[config.mk]
export PLATFORM = ihp-sg13g2
export DESIGN_NAME = seq_divider
export DESIGN_NICKNAME = d
export VERILOG_FILES = /design/src/rtl/div_pkg.sv /design/src/rtl/seq_divider_lzc.sv /design/src/rtl/seq_divider.sv
export SDC_FILE = /design/constraint.sdc
export NUM_CORES = 1
export LEC_CHECK = 0
export BUFFER_PORTS_ARGS = -buffer_cell sg13g2_buf_2
export CORE_MARGIN = 20
export CORE_UTILIZATION = 57
export CTS_CLUSTER_SIZE = 7
export DETAILED_ROUTE_END_ITERATION = 6
export PLACE_DENSITY = 0.79
export SLEW_MARGIN = 25
export SYNTH_ARGS = -nofsm -noshare
export SYNTH_HDL_FRONTEND = slang
export SYNTH_SLANG_ARGS = --single-unit
[constraint.sdc]
create_clock -name clk_i -period 6.9 [get_ports clk_i]
set_input_delay 2.07 -clock clk_i [delete_from_list [all_inputs] [get_ports clk_i]]
set_output_delay 2.07 -clock clk_i [all_outputs]
set_load 0.01 [all_outputs]
[src/rtl/div_pkg.sv]
// Shared types for the sequential divider: operation codes, FSM states and
// small decode helpers used by the top level.
package div_pkg;

    typedef enum logic [1:0] {
        OP_DIV  = 2'd0,
        OP_DIVU = 2'd1,
        OP_REM  = 2'd2,
        OP_REMU = 2'd3
    } op_e;

    typedef enum logic [2:0] {
        ST_IDLE = 3'd0,
        ST_PREP = 3'd1,
        ST_DIV  = 3'd2,
        ST_FIX  = 3'd3,
        ST_DONE = 3'd4
    } state_e;

    function automatic logic is_signed(input op_e op);
        return (op == OP_DIV) || (op == OP_REM);
    endfunction

    function automatic logic is_rem(input op_e op);
        return (op == OP_REM) || (op == OP_REMU);
    endfunction

endpackage

[src/rtl/seq_divider_lzc.sv]
// Leading-zero counter: number of zero bits above the highest set bit,
// WIDTH when the input is all zero.
module lzc #(
    parameter int WIDTH = 32
) (
    input  logic [WIDTH-1:0]           i_data,
    output logic [$clog2(WIDTH+1)-1:0] o_count,
    output logic                       o_zero
);
    localparam int CW = $clog2(WIDTH + 1);

    always_comb begin
        o_count = CW'(WIDTH);
        // Scanning upwards lets the highest set bit have the final say.
        for (int i = 0; i < WIDTH; i++) begin
            if (i_data[i]) begin
                o_count = CW'(WIDTH - 1 - i);
            end
        end
    end

    assign o_zero = (i_data == '0);

endmodule

[src/rtl/seq_divider.sv]
// Restoring radix-2 sequential divider with early-out on leading zeros and a
// single-entry result cache shared between the quotient and remainder ops.
module seq_divider
    import div_pkg::*;
#(
    parameter int WIDTH     = 32,
    parameter int EARLY_OUT = 1,
    parameter int CACHE_EN  = 1
) (
    input  logic             clk_i,
    input  logic             reset_i,
    input  logic             flush_i,
    input  logic             stall_i,
    input  logic             valid_i,
    output logic             ready_o,
    input  logic [1:0]       op_i,
    input  logic [WIDTH-1:0] dividend_i,
    input  logic [WIDTH-1:0] divisor_i,
    output logic             valid_o,
    input  logic             ready_i,
    output logic [WIDTH-1:0] result_o,
    output logic             busy_o
);
    localparam int CW = $clog2(WIDTH + 1);
    localparam logic [WIDTH-1:0] MOST_NEG = {1'b1, {(WIDTH-1){1'b0}}};

    state_e           r_state, w_state_next;
    op_e              r_op;
    logic             r_signed;
    logic [WIDTH-1:0] r_dividend, r_divisor;
    logic [WIDTH-1:0] r_dvs_abs;
    logic             r_neg_q, r_neg_r;
    logic [WIDTH-1:0] r_quo, r_rem;
    logic [CW-1:0]    r_cnt;
    logic [WIDTH-1:0] r_res_q, r_res_r;

    logic             r_c_valid, r_c_signed;
    logic [WIDTH-1:0] r_c_dividend, r_c_divisor;

    op_e              w_op_in;
    logic             w_hit;
    logic             w_dvd_neg, w_dvs_neg, w_dvd_zero;
    logic [WIDTH-1:0] w_dvd_abs, w_dvs_abs, w_dvd_aligned;
    logic [CW-1:0]    w_lz, w_k, w_shift;
    logic             w_div0, w_ovf, w_special;
    logic [WIDTH-1:0] w_spec_q, w_spec_r;
    logic [WIDTH:0]   w_rem_shift, w_diff;
    logic             w_ge;
    logic [WIDTH-1:0] w_rem_step, w_quo_step;
    logic [WIDTH-1:0] w_fix_q, w_fix_r;

    assign w_op_in = op_e'(op_i);

    // The result registers always hold the last completed pair, so a hit
    // only needs to match the key; the data is already in place.
    assign w_hit = (CACHE_EN != 0) && r_c_valid
                && (dividend_i == r_c_dividend) && (divisor_i == r_c_divisor)
                && (is_signed(w_op_in) == r_c_signed);

    // Operand preparation
    assign w_dvd_neg = r_signed && r_dividend[WIDTH-1];
    assign w_dvs_neg = r_signed && r_divisor[WIDTH-1];
    assign w_dvd_abs = w_dvd_neg ? -r_dividend : r_dividend;
    assign w_dvs_abs = w_dvs_neg ? -r_divisor : r_divisor;

    lzc #(.WIDTH(WIDTH)) u_lzc (
        .i_data  (w_dvd_abs),
        .o_count (w_lz),
        .o_zero  (w_dvd_zero)
    );

    assign w_k           = (EARLY_OUT != 0) ? (CW'(WIDTH) - w_lz) : CW'(WIDTH);
    assign w_shift       = (EARLY_OUT != 0) ? w_lz : '0;
    assign w_dvd_aligned = w_dvd_abs << w_shift;

    assign w_div0    = (r_divisor == '0);
    assign w_ovf     = r_signed && (r_dividend == MOST_NEG) && (r_divisor == '1);
    assign w_special = w_div0 || w_ovf || w_dvd_zero;
    assign w_spec_q  = w_div0 ? '1 : (w_ovf ? MOST_NEG : '0);
    assign w_spec_r  = w_div0 ? r_dividend : '0;

    // One restoring step; the partial remainder is always below the divisor,
    // so one extra bit is enough for the trial subtraction's sign.
    assign w_rem_shift = {r_rem, r_quo[WIDTH-1]};
    assign w_diff      = w_rem_shift - {1'b0, r_dvs_abs};
    assign w_ge        = !w_diff[WIDTH];
    assign w_rem_step  = w_ge ? w_diff[WIDTH-1:0] : w_rem_shift[WIDTH-1:0];
    assign w_quo_step  = {r_quo[WIDTH-2:0], w_ge};

    assign w_fix_q = r_neg_q ? -r_quo : r_quo;
    assign w_fix_r = r_neg_r ? -r_rem : r_rem;

    always_ff @(posedge clk_i or posedge reset_i) begin
        if (reset_i) begin
            r_state <= ST_IDLE;
        end else begin
            r_state <= w_state_next;
        end
    end

    always_comb begin
        w_state_next = r_state;
        if (flush_i) begin
            w_state_next = ST_IDLE;
        end else if (!stall_i) begin
            case (r_state)
                ST_IDLE: if (valid_i) w_state_next = w_hit ? ST_DONE : ST_PREP;
                ST_PREP: w_state_next = w_special ? ST_DONE : ST_DIV;
                ST_DIV:  if (r_cnt == CW'(1)) w_state_next = ST_FIX;
                ST_FIX:  w_state_next = ST_DONE;
                ST_DONE: if (ready_i) w_state_next = ST_IDLE;
                default: w_state_next = ST_IDLE;
            endcase
        end
    end

    always_ff @(posedge clk_i or posedge reset_i) begin
        if (reset_i) begin
            r_op         <= OP_DIV;
            r_signed     <= 1'b0;
            r_dividend   <= '0;
            r_divisor    <= '0;
            r_dvs_abs    <= '0;
            r_neg_q      <= 1'b0;
            r_neg_r      <= 1'b0;
            r_quo        <= '0;
            r_rem        <= '0;
            r_cnt        <= '0;
            r_res_q      <= '0;
            r_res_r      <= '0;
            r_c_valid    <= 1'b0;
            r_c_signed   <= 1'b0;
            r_c_dividend <= '0;
            r_c_divisor  <= '0;
        end else if (flush_i) begin
            r_c_valid <= 1'b0;
        end else if (!stall_i) begin
            case (r_state)
                ST_IDLE: begin
                    if (valid_i) begin
                        r_op       <= w_op_in;
                        r_signed   <= is_signed(w_op_in);
                        r_dividend <= dividend_i;
                        r_divisor  <= divisor_i;
                    end
                end
                ST_PREP: begin
                    r_neg_q   <= w_dvd_neg ^ w_dvs_neg;
                    r_neg_r   <= w_dvd_neg;
                    r_dvs_abs <= w_dvs_abs;
                    r_quo     <= w_dvd_aligned;
                    r_rem     <= '0;
                    r_cnt     <= w_k;
                    if (w_special) begin
                        r_res_q      <= w_spec_q;
                        r_res_r      <= w_spec_r;
                        r_c_valid    <= (CACHE_EN != 0);
                        r_c_signed   <= r_signed;
                        r_c_dividend <= r_dividend;
                        r_c_divisor  <= r_divisor;
                    end
                end
                ST_DIV: begin
                    r_quo <= w_quo_step;
                    r_rem <= w_rem_step;
                    r_cnt <= r_cnt - CW'(1);
                end
                ST_FIX: begin
                    r_res_q      <= w_fix_q;
                    r_res_r      <= w_fix_r;
                    r_c_valid    <= (CACHE_EN != 0);
                    r_c_signed   <= r_signed;
                    r_c_dividend <= r_dividend;
                    r_c_divisor  <= r_divisor;
                end
                default: ;
            endcase
        end
    end

    assign ready_o  = (r_state == ST_IDLE);
    assign busy_o   = (r_state != ST_IDLE);
    assign valid_o  = (r_state == ST_DONE);
    assign result_o = valid_o ? (is_rem(r_op) ? r_res_r : r_res_q) : '0;

endmodule

==> results of run 1 <==
-- cells by family (layout without fill, tap and decap cells) --
group | Yosys count | in the layout
AOI/OAI and AO/OA | 644 | 644
xor gates and xnor gates | 236 | 236
buffers and inverters | 470 | 559
and+or+nand+nor | 920 | 920
muxes | 143 | 143
DFF | 303 | 303
-- critical path, stage by stage (launching register included) --
cell	delay [ps]
dfrbpq_1	280
nand3b_1	140
and2_1	130
o21ai_1	150
a221oi_1	190
nor4_2	340
a221oi_1	220
a221oi_1	370
a21oi_2	140
o21ai_1	180
a21oi_1	130
or2_1	160
a221oi_1	570
buf_1	330
buf_1	280
nor4_2	110
xnor2_1	110
o21ai_1	100
-- stage by stage --
step                      power (mW)  hold slack [ps]  cell area (um2)  instances  worst slack [ps]
final                           7.16              283            41800       2805              2850
after floorplan                 4.93              260            39600       2716              2040
after global placement          5.35              272            39400       2747              3170
after CTS                       7.09              284            41800       2805              3010
after global routing            7.44              298            41800       2805              2680
after detailed placement        5.42              276            39400       2747              3030
-- layout make-up --
type                    instances  area, um2  area share, %
multi-input cells            1943      20900           50.0
inverters                     114        624           1.49
repair buffers                387       3000           7.17
flip-flops and latches        303      14800           35.5
clock buffers                  58       2430           5.82
-- cell usage after synthesis, drive strengths merged --
cell    instances  area share (%)
a21o           33             1.1
a21oi         155             3.6
a221oi         34             1.2
a22oi         102             2.8
and2           25            0.57
and3           11            0.35
and4            9            0.33
buf           356             8.0
dfrbpq        303              38
inv           114             1.6
mux2          126             5.8
mux4           17             1.6
nand2         320             5.9
nand2b         60             1.4
nand3          57             1.3
nand3b         12            0.39
nand4          38             1.0
nor2          145             2.7
nor2b          68             1.6
nor3           73             1.7
nor4           64             2.6
o21ai         320             7.3
or2            19            0.44
or3             8            0.26
or4            11            0.40
xnor2         165             6.1
xor2           71             2.6
-- flip-flops by register name, summed over array words and instances, names as in the netlist --
name	cells
r_res_r	32
r_dvs_abs	32
r_neg_r	1
r_cnt	6
r_c_divisor	32
r_res_q	32
r_dividend	32
r_divisor	32
r_neg_q	1
r_state	3
r_signed	1
r_c_valid	1
r_quo	32
r_c_signed	1
r_rem	32
r_op	1
r_c_dividend	32
-- how the worst min path moves through the flow --
stage	endpoint	startpoint	depth (start not counted)	slack, ps
global route	r_res_r[30]$_DFFE_PP0P_	r_res_r[30]$_DFFE_PP0P_	2	300
global placement	r_res_q[31]$_DFFE_PP0P_	r_res_q[31]$_DFFE_PP0P_	2	270
detailed placement	r_res_q[15]$_DFFE_PP0P_	r_res_q[15]$_DFFE_PP0P_	2	280
finish	r_res_r[30]$_DFFE_PP0P_	r_res_r[30]$_DFFE_PP0P_	2	280
CTS	r_res_q[21]$_DFFE_PP0P_	r_res_q[21]$_DFFE_PP0P_	2	280
floorplan	r_res_q[31]$_DFFE_PP0P_	r_res_q[31]$_DFFE_PP0P_	2	260
-- layer usage --
layer   global-route usage, %  routed length, um
Metal2                   28.8              40800
Metal3                   20.6              42000
Metal4                  0.951               7080
Metal5                      0                101
-- power by group through the flow --
stage                     combinational (mW)  clock (mW)  sequential (mW)
final                                   2.25        1.67             3.24
after global routing                    2.43        1.73             3.28
after CTS                               2.19        1.67             3.23
after detailed placement                2.18           0             3.25
after global placement                  2.12           0             3.23
after floorplan                         1.93           0             3.00
==> impl_metrics.tcl, run 1 <==
set metrics [dict create \
    status "complete, no violations" \
    r2r_slack_ps 2850 \
    cts.root.buffer_cell "buf_8" \
    leakagePower_nw 1920 \
    synthCells 2716 \
    place_hpwl_um 72200 \
    synthSimpleGateAreaFrac_pct 20.8 \
    grt_first_pass_wirelength_um 136000 \
    crit_path_end_kind "flip-flop" \
    startpoint_type "flip-flop" \
    cts_tree "done" \
    ys_ff_latch 303 \
    switchingPower_mw 2.21 \
    vdd_drop_max_v 0.00853 \
    numClockSinks 303 \
    via_per_inst 7.20 \
    grtUsageTotal_pct 12.4 \
    fin_crit_ps 4050 \
    first_iter_violations 1527 \
    synth_comb_area_leader "simple AND/OR/NAND/NOR gates" \
    comb_power_share_pct 31.4 \
    fmaxAchievable_mhz 247 \
    switching_share_pct 30.9 \
    diodes 0 \
    ys_types 35 \
    io_buffers 106 \
    synth-compound-area-share_pct 16.0 \
    hold_viol 0 \
    cap_viol_max_count 0 \
    tightest_slew_ps 665 \
    arrival_ps 4240 \
    tapCellCount 0 \
    clock_skew_ps 12.9 \
    clk_latency_ps 320 \
    powerDensity_nw_per_um2 171 \
    fillers 3518 \
    worstPathRequired_ps 7090 \
    layout-drive-gt1-share_pct 7.06 \
    grt_max_degree 9 \
    finalNetCount 2874 \
    cts_setup_buffers 0 \
    initial_core_util_pct 57.7 \
    cp-endpoint "r_rem[19]$_DFFE_PP0P_" \
    final_util_pct 61.0 \
    wl_per_cell_um 32.1 \
    hp-class "reg2reg" \
    grt_setup_unrepaired "no" \
    reg2reg_to "r_rem[19]$_DFFE_PP0P_" \
    globalRouteOverflowTotal 0 \
    fanout_violations 0 \
    min_period_over_period_pct 58.8 \
    clk_pin_slew_worst_paths_ps 30 \
    cp_max_fo 8 \
    final_cell_mix "nand2_1 (320), o21ai_1 (320), dfrbpq_1 (303)" \
    crit_type "reg2reg" \
    syn_area_um2 39600 \
    reg2reg_from "r_dvs_abs[0]$_DFFE_PP0P_" \
    rows 69 \
    grt_pass1_vias 19300 \
    worstSetupStartpoint "r_dvs_abs[0]$_DFFE_PP0P_" \
    power.internal_mw 4.95 \
    r2r_cells 17 \
    cts_max_level 3 \
    dieArea_um2 92100 \
    die_height_um 304 \
    ios 107 \
    drv_slew 0 \
    postCtsHoldBufs 0 \
    syn_area_per_cell_um2 14.6 \
    vias 20200 \
    cts_max_path_buffers 3 \
    p_seq_share_pct 45.2 \
    die_w_um 304 \
    relSlewSlack_pct 73.5 \
    antenna_found_initial 0 \
    cts_resized 0 \
    setup_viol 0 \
    finalSetupTns_ps 0 \
    coreArea_um2 68600 \
    place.gp.congestion 0.621 \
    synthMuxAreaShare_pct 7.41 \
    cts_buffers 53 \
    antenna_left 0 \
    ys_seq_area_share_pct 37.5 \
    synthToLayoutAreaGrowth_pct 5.70 \
    route.detailed.drc 0 \
    synth_fp_nets 2788 \
    drt_pre_antenna_iters 5 \
    drt-total-wl_um 90000 \
    ys.warnings.count 1 \
    synthXorXnorAreaFrac_pct 8.66 \
    power_frac_clock_pct 23.4 \
]
(Power assumes the default switching activity.)
==> run 2: changes to the inputs <==
--- a/config.mk
+++ b/config.mk
@@ -7,10 +7,10 @@
 export LEC_CHECK = 0
 export BUFFER_PORTS_ARGS = -buffer_cell sg13g2_buf_2
 export CORE_MARGIN = 20
-export CORE_UTILIZATION = 57
+export CORE_UTILIZATION = 62
 export CTS_CLUSTER_SIZE = 7
 export DETAILED_ROUTE_END_ITERATION = 6
-export PLACE_DENSITY = 0.79
+export PLACE_DENSITY = 0.82
 export SLEW_MARGIN = 25
 export SYNTH_ARGS = -nofsm -noshare
 export SYNTH_HDL_FRONTEND = slang
==> constraint.sdc (replaced) <==
create_clock -name clk_i -period 3.9 [get_ports clk_i]
set_input_delay 1.17 -clock clk_i [delete_from_list [all_inputs] [get_ports clk_i]]
set_output_delay 1.17 -clock clk_i [all_outputs]
set_load 0.01 [all_outputs]
==> impl_metrics.tcl, run 2 (synthesis results as in run 1) <==
set metrics [dict create \
    status "complete, no violations" \
    cpMaxStageDelayCell "dfrbpq_1" \
    place_hpwl_um 73000 \
    clk_pin_slew_worst_paths_ps 30 \
    multi_input_area_um2 20900 \
    grt_pass1_vias 19700 \
    leakagePower_nw 1590 \
    switchingPower_mw 3.94 \
    grtUsageTotal_pct 13.5 \
    arrival_ps 3830 \
    layout-drive-gt1-share_pct 7.54 \
    antenna_found_initial 0 \
    regArea_um2 14800 \
    globalRouteOverflowTotal 0 \
    hold_viol 0 \
    ios 107 \
    synthToLayoutAreaGrowth_pct 6.23 \
    min_period_over_period_pct 93.5 \
    tightest_slew_ps 655 \
    whs_path_depth 2 \
    power_frac_clock_pct 23.3 \
    powerDensity_nw_per_um2 302 \
    p_seq_share_pct 45.1 \
    hp-class "reg2reg" \
    wl_per_cell_um 32.1 \
    fmaxAchievable_mhz 274 \
    comb_power_share_pct 31.6 \
    tapCellCount 0 \
    crit_type "reg2reg" \
    place.gp.congestion 0.568 \
    clk_latency_ps 330 \
    dieArea_um2 85600 \
    cts_max_path_buffers 3 \
    die_w_um 293 \
    worstPathRequired_ps 4080 \
    switching_share_pct 31.0 \
    worstPathCellList "nor4_2 -> and4_1 -> nand4_1 -> or4_1 -> nor4_2 -> nand4_1 -> nor4_2 -> and4_1 -> and3_1 -> nor2b_1 -> nor2b_1 -> and2_1 -> or2_1 -> buf_1 -> buf_1 -> buf_1 -> o21ai_1" \
    grt_first_pass_wirelength_um 138000 \
    finalPower_mw 12.7 \
    diodes 0 \
    fin_crit_ps 3650 \
    r2r_cells 17 \
    route.detailed.drc 0 \
    setup_viol 0 \
    coreArea_um2 63000 \
    rows 66 \
    fillers 2958 \
    final_util_pct 66.8 \
    finalSetupTns_ps 0 \
    cts_max_level 3 \
    first_iter_violations 1640 \
    relSlewSlack_pct 73.9 \
    crit_path_end_kind "flip-flop" \
    final_cell_mix "nand2_1 (320), o21ai_1 (320), dfrbpq_1 (303)" \
    clock_skew_ps 19.0 \
    drt_pre_antenna_iters 5 \
    drt-total-wl_um 90600 \
    numClockSinks 303 \
    grt_setup_unrepaired "no" \
    cpLargestDelayFamily "simple AND/OR/NAND/NOR gates" \
    cts_setup_buffers 0 \
    startpoint_type "flip-flop" \
    place_inst 2768 \
    cts_tree "done" \
    critPathMaxStageDelay_ps 270 \
    cts.root.buffer_cell "buf_8" \
    stdcell_count 2826 \
    via_per_inst 7.21 \
    initial_core_util_pct 62.8 \
    die_height_um 293 \
    cp_max_fo 8 \
    finalNetCount 2895 \
    drv_slew 0 \
    cap_viol_max_count 0 \
    postCtsHoldBufs 0 \
    io_buffers 106 \
    grt_max_degree 9 \
    crit_buf_inv 3 \
    crit_cells 17 \
    cts_resized 0 \
    antenna_left 0 \
    power.internal_mw 8.76 \
    fanout_violations 0 \
    cts_buffers 53 \
    vdd_drop_max_v 0.00730 \
    vias 20400 \
]
==> run 2: cell types whose count changed in the layout (fill, tap and decap cells not counted), sizes merged <==
cell  delta
buf     +21
==> run 2: power by group through the flow <==
stage          sequential [mW]  clock, mW  combinational [mW]
4_1_cts                   5.71       2.95                3.90
3_5_place_dp              5.73          0                3.87
5_1_grt                   5.78       3.07                4.31
6_report                  5.72       2.96                4.01
3_3_place_gp              5.69          0                3.74
2_1_floorplan             5.29          0                3.42
==> run 2: layout make-up <==
| class | instances | share of cell area, % |
|---|---|---|
| Multi-Input combinational cell | 1943 | 49.8 |
| Timing Repair Buffer | 408 | 7.63 |
| Inverter | 114 | 1.49 |
| Clock buffer | 58 | 5.79 |
| Sequential cell | 303 | 35.3 |
==> run 2: final timing paths <==
| check | slack [ps] | startpoint | end |
|---|---|---|---|
| min in group asynchronous | 1250 | reset_i | r_c_divisor[23]$_DFFE_PP0P_ |
| min reg2reg | 280 | r_res_q[6]$_DFFE_PP0P_ | r_res_q[6]$_DFFE_PP0P_ |
| min | 280 | r_res_q[6]$_DFFE_PP0P_ | r_res_q[6]$_DFFE_PP0P_ |
| max | 250 | r_divisor[2]$_DFFE_PP0P_ | r_c_dividend[3]$_DFFE_PP0P_ |
| max in group asynchronous | 1810 | reset_i | r_res_q[6]$_DFFE_PP0P_ |
| max reg2reg | 250 | r_divisor[2]$_DFFE_PP0P_ | r_c_dividend[3]$_DFFE_PP0P_ |
==> run 2: metal layers <==
metal,up-vias,wire (um),track usage (%)
Metal3,1058,41200,22.0
Metal5,-,254,0
Metal1,9696,-,-
Metal4,33,8140,1.88
Metal2,9591,41000,31.3
==> run 2: tightest hold or removal path, cell delays in order, from the launching register on <==
cell	delay (ps)
dfrbpq_1	170
nand2_1	40
o21ai_1	40
==> run 2: through the flow <==
stage	worst slack [ps]	area, um2	hold slack, ps
finish	255	42000	278
CTS	365	42000	282
global placement	525	39600	271
floorplan	1020	39600	260
global route	15.2	42000	291
detailed placement	379	39600	275
